$ cat src/rtl/jk_drv_pkg.sv
// jk_drv_pkg: shared types and constants for the JK bank driver.
`default_nettype none

package jk_drv_pkg;

    typedef enum logic [1:0] {
        ST_INIT   = 2'd0,
        ST_APPLY  = 2'd1,
        ST_SETTLE = 2'd2,
        ST_IDLE   = 2'd3
    } state_t;

    localparam logic ENC_SR  = 1'b0;
    localparam logic ENC_TOG = 1'b1;

    // Counter only has to hold SETTLE_CYC-1; keep at least one bit.
    function automatic int settle_cnt_w(input int settle_cyc);
        return (settle_cyc < 2) ? 1 : $clog2(settle_cyc);
    endfunction

endpackage

`default_nettype wire

$ cat src/rtl/jk_excite.sv
// jk_excite: combinational J/K excitation from target, shadow state and encoding select.
`default_nettype none

module jk_excite
    import jk_drv_pkg::*;
#(
    parameter int W = 4
) (
    input  logic [W-1:0] tgt,
    input  logic [W-1:0] shadow,
    input  logic         use_toggle,
    output logic [W-1:0] j_nxt,
    output logic [W-1:0] k_nxt
);

    logic [W-1:0] diff;

    assign diff = tgt ^ shadow;

    always_comb begin
        if (use_toggle == ENC_TOG) begin
            j_nxt = diff;
            k_nxt = diff;
        end else begin
            j_nxt = tgt & diff;
            k_nxt = ~tgt & diff;
        end
    end

endmodule

`default_nettype wire

$ cat src/rtl/jk_bank_driver.sv
// jk_bank_driver: turns handshaked target words into one-cycle J/K pulses for a JK bank
// and checks the bank's Q feedback against a shadow copy after a settle delay.
`default_nettype none

module jk_bank_driver
    import jk_drv_pkg::*;
#(
    parameter int W          = 4,
    parameter int SETTLE_CYC = 2
) (
    input  logic         clk,
    input  logic         rst_n,
    input  logic         tgt_valid,
    output logic         tgt_ready,
    input  logic [W-1:0] tgt_data,
    input  logic         use_toggle,
    output logic [W-1:0] j,
    output logic [W-1:0] k,
    input  logic [W-1:0] q_fb,
    output logic         busy,
    output logic         err,
    input  logic         err_clr
);

    localparam int              CNT_W    = settle_cnt_w(SETTLE_CYC);
    localparam logic [CNT_W-1:0] CNT_LAST = CNT_W'(SETTLE_CYC - 1);

    state_t           state;
    state_t           state_nxt;
    logic [W-1:0]     shadow;
    logic [W-1:0]     tgt_lat;
    logic [W-1:0]     j_exc;
    logic [W-1:0]     k_exc;
    logic [W-1:0]     j_nxt;
    logic [W-1:0]     k_nxt;
    logic [CNT_W-1:0] cnt;
    logic             init_pulsed;
    logic             check;

    jk_excite #(.W(W)) u_excite (
        .tgt        (tgt_data),
        .shadow     (shadow),
        .use_toggle (use_toggle),
        .j_nxt      (j_exc),
        .k_nxt      (k_exc)
    );

    assign tgt_ready = (state == ST_IDLE);
    assign busy      = (state != ST_IDLE);
    assign check     = (state == ST_SETTLE) && (cnt == '0);

    always_ff @(posedge clk or negedge rst_n) begin
        if (!rst_n) begin
            state <= ST_INIT;
        end else begin
            state <= state_nxt;
        end
    end

    // INIT spends two cycles: one launching the clear pulse, one while the bank captures it.
    always_comb begin
        state_nxt = state;
        j_nxt     = '0;
        k_nxt     = '0;
        case (state)
            ST_INIT: begin
                if (!init_pulsed) begin
                    k_nxt = '1;
                end else begin
                    state_nxt = ST_SETTLE;
                end
            end
            ST_IDLE: begin
                if (tgt_valid) begin
                    state_nxt = ST_APPLY;
                    j_nxt     = j_exc;
                    k_nxt     = k_exc;
                end
            end
            ST_APPLY:  state_nxt = ST_SETTLE;
            ST_SETTLE: begin
                if (cnt == '0) begin
                    state_nxt = ST_IDLE;
                end
            end
            default:   state_nxt = ST_INIT;
        endcase
    end

    always_ff @(posedge clk or negedge rst_n) begin
        if (!rst_n) begin
            j           <= '0;
            k           <= '0;
            shadow      <= '0;
            tgt_lat     <= '0;
            cnt         <= '0;
            init_pulsed <= 1'b0;
            err         <= 1'b0;
        end else begin
            j <= j_nxt;
            k <= k_nxt;
            if (state == ST_INIT) begin
                init_pulsed <= 1'b1;
            end
            if ((state == ST_IDLE) && tgt_valid) begin
                tgt_lat <= tgt_data;
            end
            if (state == ST_APPLY) begin
                shadow <= tgt_lat;
            end
            if ((state_nxt == ST_SETTLE) && (state != ST_SETTLE)) begin
                cnt <= CNT_LAST;
            end else if ((state == ST_SETTLE) && (cnt != '0)) begin
                cnt <= cnt - 1'b1;
            end
            // A fresh mismatch wins over a simultaneous clear request.
            if (check && (q_fb != shadow)) begin
                err <= 1'b1;
            end else if (err_clr) begin
                err <= 1'b0;
            end
        end
    end

endmodule

`default_nettype wire

$ cat config.mk
export PLATFORM = ihp-sg13g2
export DESIGN_NAME = jk_bank_driver
export DESIGN_NICKNAME = d
export VERILOG_FILES = /design/src/rtl/jk_drv_pkg.sv /design/src/rtl/jk_excite.sv /design/src/rtl/jk_bank_driver.sv
export SDC_FILE = /design/constraint.sdc
export NUM_CORES = 1
export LEC_CHECK = 0
export ABC_AREA = 1
export BUFFER_PORTS_ARGS = -buffer_cell sg13g2_buf_4
export CAP_MARGIN = 25
export CORE_AREA = 22 22 85 88
export CTS_CLUSTER_DIAMETER = 80
export DETAILED_ROUTE_END_ITERATION = 16
export DIE_AREA = 0 0 107 110
export PLACE_DENSITY_LB_ADDON = 0.1
export SYNTH_ARGS = -nofsm -noshare
export SYNTH_HDL_FRONTEND = slang
export SYNTH_SLANG_ARGS = --single-unit
$ cat constraint.sdc
create_clock -name clk -period 0.8 [get_ports clk]
set_input_delay 0.08 -clock clk [delete_from_list [all_inputs] [get_ports clk]]
set_output_delay 0.08 -clock clk [all_outputs]
set_load 0.02 [all_outputs]
# Word level (Yosys, flattened, before mapping)
# Index checks and enable logic that the tools add are counted.
# classes
addsub	1
n_eq_ne	7
mux	15
bitwise	5
reduce_logical	8
# ops
op	n
$mux 4	6
$and 4x4->4	2
$pmux 2 s4	1
$pmux 4 s2	1
$eq 2x2->1 const B	3
$mux 2	3
$logic_and 1x1->1	5
$mux 1	4
$ne 2x2->1 const B	2
$ne 4x4->1	1
$not 4->4	1
$reduce_bool 2->1	2
$xor 4x4->4	1
$eq 2x1->1 const B	1
$logic_not 2->1	1
$not 1->1	1
$sub 1x1->1 const B	1
# totals
ff_bits	21
input_bits	13
output_inout_bits	11
elab_cells	44

# Logic depth before layout (Yosys ltp)
# Gate-level depths: netlist of the first run.
# logic_depth
ltp_word	5
ltp_mapped	6
depth_no_buf	5

# Hierarchy
# Synthesis of the first run repeated with hierarchy kept, for this count alone.
# unflattened
cells_unflattened	97
hier_area_um2	1798.1
# modules_own_cells
mod	instances	cells_each	area_per_inst_um2	seq_area_each_um2
jk_bank_driver	1	65	1551.3	1028.8
jk_excite	1	32	246.8	0.0

# Worst setup path after synthesis of the first run
# OpenSTA, ideal clock, no wires.
# synth_path
kind	reg2reg
startpoint	register state[0]
endpoint	register tgt_lat[0]
setup_ns	0.127
arrival_ns	0.657
required_ns	0.673
slack_ns	0.016
path_stages_with_launch	6
n_path_buf	1
period_less_slack_ns	0.784
path_cell_list	dfrbpq_1 > nand2_2 > inv_2 > nand2_2 > buf_4 > o21ai_1
# synth_via
elab_chain_cells	2
# synth_rtl
item	line	text
start, declared	jk_bank_driver.sv:28	state_t state;
start signal, assigned	jk_bank_driver.sv:56	state <= state_nxt;
$eq 2x2->1	--	
via tgt_ready	jk_bank_driver.sv:14	output logic tgt_ready,
$logic_and 1x1->1	jk_bank_driver.sv:105	if ((state == ST_IDLE) && tgt_valid) begin
end signal, assigned	jk_bank_driver.sv:106	tgt_lat <= tgt_data;
end, declared	jk_bank_driver.sv:31	logic [W-1:0] tgt_lat;
# The timed path passes the listed nets, and every way through them passes these cells.
# A chain may end at the register's enable or synchronous reset.

# Final worst setup path of the first run
# layout_path
startpoint	register state[0]
endpoint	register cnt
# layout_via
elab_chain_cells	5
elab_cells_between_ends	14
cone_classes	eq/ne (5); mux (5); reduce/logical (4)
# layout_rtl
item	line	text
$eq 2x2->1, or another cell as far along	jk_bank_driver.sv:65	case (state)
$pmux 2 s4 (*)	jk_bank_driver.sv:65	
via state_nxt[0]	jk_bank_driver.sv:29	state_t state_nxt;
$eq 2x2->1 (*)	jk_bank_driver.sv:111	if ((state_nxt == ST_SETTLE) && (state != ST_SETTLE)) begin
$logic_and 1x1->1 (*)	jk_bank_driver.sv:111	
$mux 1 or $reduce_bool 2->1 (tied branches)	--	
end signal, assigned	jk_bank_driver.sv:114	cnt <= cnt - 1'b1;
end, declared	jk_bank_driver.sv:36	logic [CNT_W-1:0] cnt;
# The timed path passes the listed nets; every way through them passes the cells marked *.

==> metrics.csv, run 1 <==
stage,metric,value,unit
outcome,outcome,"finished, final reports clean",
clock_network,cts_made_buffers,5,
flow_run,maxCapViolCount,0,
synth,synth_comb_area_leader,simple AND/OR/NAND/NOR gates,
worst_hold_path,hp-class,in2reg,
synth,netlist-cell-type-count,18,
global_routing,grt_max_degree,9,
die,start_util,41.00,%
route,vias_per_cell,5.439,
clock_network,worstSkewPairLatency,0.20,ns
placed_design,portBuffers,23,
finish,drive_gt1_share,31.71,%
route,ant_nets,0,
synth,synth_simple_gate_area_share,14.35,%
route,drc,0,
route,drt-wirelength-per-cell,23.37,um
global_routing,grt_pass1_wl,4600,um
global_routing,antenna_found_initial,0,
synth,synth_nets,99,
die,ios,24,
critical_path,setup.worst_path.start_class,flop,
clock_network,clock-sinks,21,
synth,ys_ff_latch,21,
synth,yosys.area.top_type_share,62.10,%
timing,drv_fanout,0,
global_routing,grt_pass1_vias,733,
placed_design,dp_hpwl,2293,um
synth,synth_compound_area_share,12.05,%
timing,max_freq,1354,MHz
critical_path,end_kind,flop,
die,dieArea,0.01177,mm^2
pwr,powerDensity,1592,mW/mm^2
placed_design,gp_congestion,0.4731,
route,firstDrtPassIters,4,
timing,finalHoldViolCount,0,
global_routing,grtUsageTotal,3.738,%
placed_design,placedInstanceArea,0.002038,mm^2
clock_network,cts-root-buf,buf_2,
synth,synth_top_cell_by_area,dfrbpq_1,
finish,nNetsFinal,135,
route,routed_wl,2875,um
synth,synthXorXnorAreaFrac,3.505,%
timing,fin_crit_sh,92.31,%
global_routing,gr-total-overflow,0,
clock_network,h-tree-depth,2,
timing,rsz0062_at_grt,no,
finish,postLayoutCellArea,0.002103,mm^2
timing,worstMarginPinSlew,0.1216,ns
die,taps,0,
route,vias,669,
synth,syn_inst,86,
clock_network,postCtsSetupBuffers,0,
timing,finClkSkew,0.01010,ns
timing,fin_crit,0.7385,ns
finish,antenna_cells,0,
synth,syn_avg_cell_area,19.26,um^2
route,initialDrtViolationCount,36,
critical_path,required,0.87,ns
timing,slew_viol_final,0,
clock_network,clockBufferDepth,2,
critical_path,path_class,reg2reg,
timing,slew_headroom,95.15,%
synth,synthTopCellsByArea,"dfrbpq_1 (62%), a21oi_1 (7.1%), mux2_1 (4.4%), nand2b_1 (3.8%), xor2_1 (3.5%)",
die,dieWidth,107,um
pwr,leakage,0.1330,uW
timing,final-setup-viol-count,0,
timing,tns,0,ns
clock_network,cts_tree,built,
synth,syn-cell-area,0.001657,mm^2
pwr,total_power,3349,uW
synth,muxShareOfSynthArea,4.381,%
critical_path,cp.arrival,0.80,ns
pwr,irDropWorstVdd,0.02307,V
synth,yosysSeqAreaShare,62.10,%
critical_path,cp_max_fo,3,
die,die_y,110,um
synth,ys_warn_count,1,
timing,holdWs,0.07401,ns
finish,nFillCells,234,
die,rows,17,
finish,syn2layout_area_growth,26.94,%
die,core-area,0.004041,mm^2
clock_network,path_clk_slew,0.07,ns
registers in the layout, indices dropped and copies added, names as in the netlist:
register,cells
state,2
cnt,1
init_pulsed,1
tgt_lat,4
shadow,4
err,1
j,4
k,4
where the power goes:
group / internal, uW / switching (uW)
Sequential: 1920 / 173
Combinational: 472 / 429
Clock: 136 / 223
critical path, cell delays in order, from the launching register on:
cell and delay [ns]:
dfrbpq_1 0.23, buf_1 0.11, inv_1 0.05, a21oi_1 0.10, o21ai_1 0.08, o21ai_1 0.04
through the flow:
step	instances	utilization [%]	worst slack (ns)
2_1_floorplan	86	-	0.01649
3_3_place_gp	115	50.43	0.05373
3_5_place_dp	115	50.43	0.05290
4_1_cts	123	51.95	0.03361
5_1_grt	123	52.04	0.001100
6_report	123	52.04	0.06153
Yosys cell counts (all sizes together):
cell type,instances
a21o,1
a21oi,14
buf,1
dfrbpq,21
inv,8
mux2,4
nand2,10
nand2b,7
nand3,3
nor2,4
nor2b,1
nor3,2
o21ai,6
xor2,4
what timing repair did:
item | 4_1_cts | 5_1_grt
endpoints found under the setup margin | 0 | 7
resized for setup | 0 | 2
hold buffers | 0 | 0
cells in the final DEF (no fill, tap or decap), drive strengths merged:
cell type	count
a21o	1
a21oi	14
buf	35
dfrbpq	21
inv	11
mux2	4
nand2	10
nand2b	7
nand3	3
nor2	4
nor2b	1
nor3	2
o21ai	6
xor2	4
cell families (layout without fill, tap and decap cells):
group / Yosys count / after routing
muxes: 4 / 4
AOI/OAI and AO/OA: 21 / 21
DFF: 21 / 21
and+or+nand+nor: 27 / 27
buffers and inverters: 9 / 46
xor gates and xnor gates: 4 / 4
per-layer routing:
metal	wire [um]	part of all wire (%)	track usage [%]
Metal2	1531	53	9.109
Metal3	1334	46	6.146
Metal4	9	0.31	0
Metal5	0	0	0
worst paths after layout:
check                                 from    endpoint  slack [ns]  cells after the start
worst max-delay path              state[0]         cnt        0.06                      5
worst min-delay path             tgt_valid  tgt_lat[3]        0.07                      3
worst max register to register    state[0]         cnt        0.06                      5
worst min register to register  tgt_lat[3]  tgt_lat[3]        0.30                      2
max in group asynchronous            rst_n         cnt        0.51                      2
min in group asynchronous            rst_n        j[1]        0.09                      1
area by class of cell:
cell class / instances / area [um^2] / share of cell area, %
clock buffer: 5 / 45.36 / 2.157
sequential: 21 / 1031 / 49.01
inverter: 8 / 45.36 / 2.157
timing repair buffer: 30 / 397.4 / 18.90
multi-input combinational: 56 / 567.9 / 27.01
clock inverter: 3 / 16.33 / 0.7765
Power figures use the tool's default switching activity.
==> run 2: changes to the inputs <==
Settings changed: SETUP_SLACK_MARGIN from default to 0.1.
==> run 2 against run 1 <==
Effect of this change:
- core utilization rose by 2.4 points
- final cell count rose by 4.1%
- worst hold slack got worse by 0.016 ns
- die area did not move
- combinational power rose by 15%
==> metrics.csv, run 2 (same netlist as run 1, synthesis figures left out) <==
stage,metric,value,unit
placed_design,placed_cells,115,
critical_path,cp_slowest_cell,dfrbpq_2,
timing,drv_fanout,0,
finish,antenna_cells,0,
finish,final_cells,128,
route,vias,693,
critical_path,path_common_cell,nand2_2,
pwr,seqPwrFrac,60.1,%
clock_network,clockBufferDepth,2,
placed_design,portBuffers,23,
critical_path,r2r_end,tgt_lat[0],
critical_path,worstRegToRegCells,5,
critical_path,cp.arrival,0.81,ns
pwr,irDropWorstVdd,0.01079,V
critical_path,setup.worst_path.start_class,flop,
global_routing,grtUsageTotal,3.900,%
critical_path,required,0.88,ns
timing,final-setup-viol-count,0,
die,rows,17,
die,core-area,0.004041,mm^2
clock_network,cts_tree,built,
critical_path,cp_max_fo,6,
pwr,combPwrFrac,29.5,%
route,routed_wl,3008,um
die,start_util,41.00,%
timing,worstMarginPinSlew,0.1629,ns
timing,fin_crit_sh,91.86,%
critical_path,cp-startpoint,state[1],
finish,syn2layout_area_growth,32.86,%
timing,fin_crit,0.7349,ns
clock_network,path_clk_slew,0.07,ns
pwr,p_sw_share,25.52,%
die,die_y,110,um
flow_run,maxCapViolCount,0,
timing,finalHoldViolCount,0,
critical_path,crit_chain,"nand2_2, inv_4, nand2_2, buf_2, o21ai_1",
critical_path,worstPathBufferInverterCount,2,
critical_path,cp_num_cells,5,
critical_path,max_stage_delay,0.22,ns
global_routing,grt_pass1_vias,732,
pwr,power_frac_clock,10.4,%
route,drc,0,
timing,slew_headroom,93.50,%
pwr,netSwitchingPower,895.6,uW
clock_network,h-tree-depth,2,
timing,finClkSkew,0.008910,ns
die,dieWidth,107,um
placed_design,gp_congestion,0.4734,
clock_network,postCtsHoldBufs,0,
route,firstDrtPassIters,4,
critical_path,worst_path_dominant_cell_family,flip-flops,
finish,final_cell_mix,"buf_4 (22), dfrbpq_1 (16), buf_2 (11)",
timing,slew_viol_final,0,
timing,rsz0062_at_grt,yes,
route,initialDrtViolationCount,31,
clock_network,cts_made_buffers,5,
global_routing,gr-total-overflow,0,
route,drt-wirelength-per-cell,23.50,um
die,dieArea,0.01177,mm^2
critical_path,ff2ff_setup_slack,0.07,ns
die,ios,24,
critical_path,r2r-start,state[1],
critical_path,crit_end,tgt_lat[0],
route,vias_per_cell,5.414,
worst_hold_path,hp-class,in2async,
global_routing,antenna_found_initial,0,
timing,max_freq,1361,MHz
placed_design,dp_hpwl,2327,um
finish,layout_commonest_cell,buf_4,
critical_path,end_kind,flop,
clock_network,cts-root-buf,buf_2,
timing,tns,0,ns
placed_design,placedInstanceArea,0.002038,mm^2
critical_path,path_class,reg2reg,
route,ant_nets,0,
outcome,outcome,"finished, final reports clean",
clock_network,worstSkewPairLatency,0.20,ns
finish,postLayoutCellArea,0.002201,mm^2
pwr,powerDensity,1595,mW/mm^2
clock_network,clock-sinks,21,
global_routing,grt_pass1_wl,4629,um
global_routing,grt_max_degree,9,
die,taps,0,
pwr,p_int,2614,uW
finish,nNetsFinal,140,
finish,drive_gt1_share,42.19,%
pwr,leakage,0.1309,uW
## run 2: cell count changes in the layout (fill, tap and decap cells not counted), sizes merged
cell / delta
buf: +5
## run 2: worst min path at each step
| stage | from | end | slack [ns] |
|---|---|---|---|
| 6_report | rst_n | shadow[1] | 0.06 |
| 2_1_floorplan | rst_n | cnt | 0.18 |
| 3_5_place_dp | rst_n | shadow[1] | 0.27 |
| 4_1_cts | rst_n | shadow[1] | 0.06 |
| 3_3_place_gp | rst_n | shadow[1] | 0.27 |
| 5_1_grt | rst_n | shadow[1] | 0.04 |
## run 2: power by group through the flow
stage / combinational [uW] / sequential, uW / clock [uW]
final: 1040 / 2110 / 366
after global routing: 1130 / 2140 / 423
after CTS: 992 / 2100 / 378
after detailed placement: 897 / 2130 / 0
after global placement: 899 / 2110 / 0
after floorplan: 507 / 2140 / 0
## run 2: repair_timing
item                                    CTS  global route
pin swaps                                 1             1
endpoints found under the setup margin   17            20
gates resized for setup                   8             9
setup buffers                             3             2
## run 2: per-stage QoR
stage / power [uW] / setup slack (ns) / hold slack (ns) / util (%)
5_1_grt: 3695 / 0.01421 / 0.04231 / 54.47
3_5_place_dp: 3024 / 0.06376 / 0.2734 / 50.43
4_1_cts: 3469 / 0.06403 / 0.05732 / 53.17
3_3_place_gp: 3011 / 0.06621 / 0.2732 / 50.43
2_1_floorplan: 2647 / 0.07710 / 0.1770 / -
6_report: 3510 / 0.06511 / 0.05781 / 54.47
## run 2: cell type report
type / count / area [um^2]
clock buffer: 5 / 45.36
clock inverter: 3 / 16.33
fill: 219 / 1840
inverter: 8 / 50.80
multi-input combinational: 56 / 609.6
sequential: 21 / 1038
timing repair buffer: 35 / 440.9
## run 2: worst reg2reg max path, stage by stage, from the launching register on
cell and delay [ns]:
dfrbpq_2 0.22, nand2_2 0.08, inv_4 0.05, nand2_2 0.05
buf_2 0.11, o21ai_1 0.10
## run 2: routing by layer
metal / wire (um) / vias up / GRT usage, % / part of all wire, %
Metal5: 0 / - / 0 / 0
Metal2: 1634 / 295 / 9.886 / 54
Metal4: 51 / 0 / 0 / 1.7
Metal1: - / 385 / - / -
Metal3: 1323 / 13 / 6.115 / 44
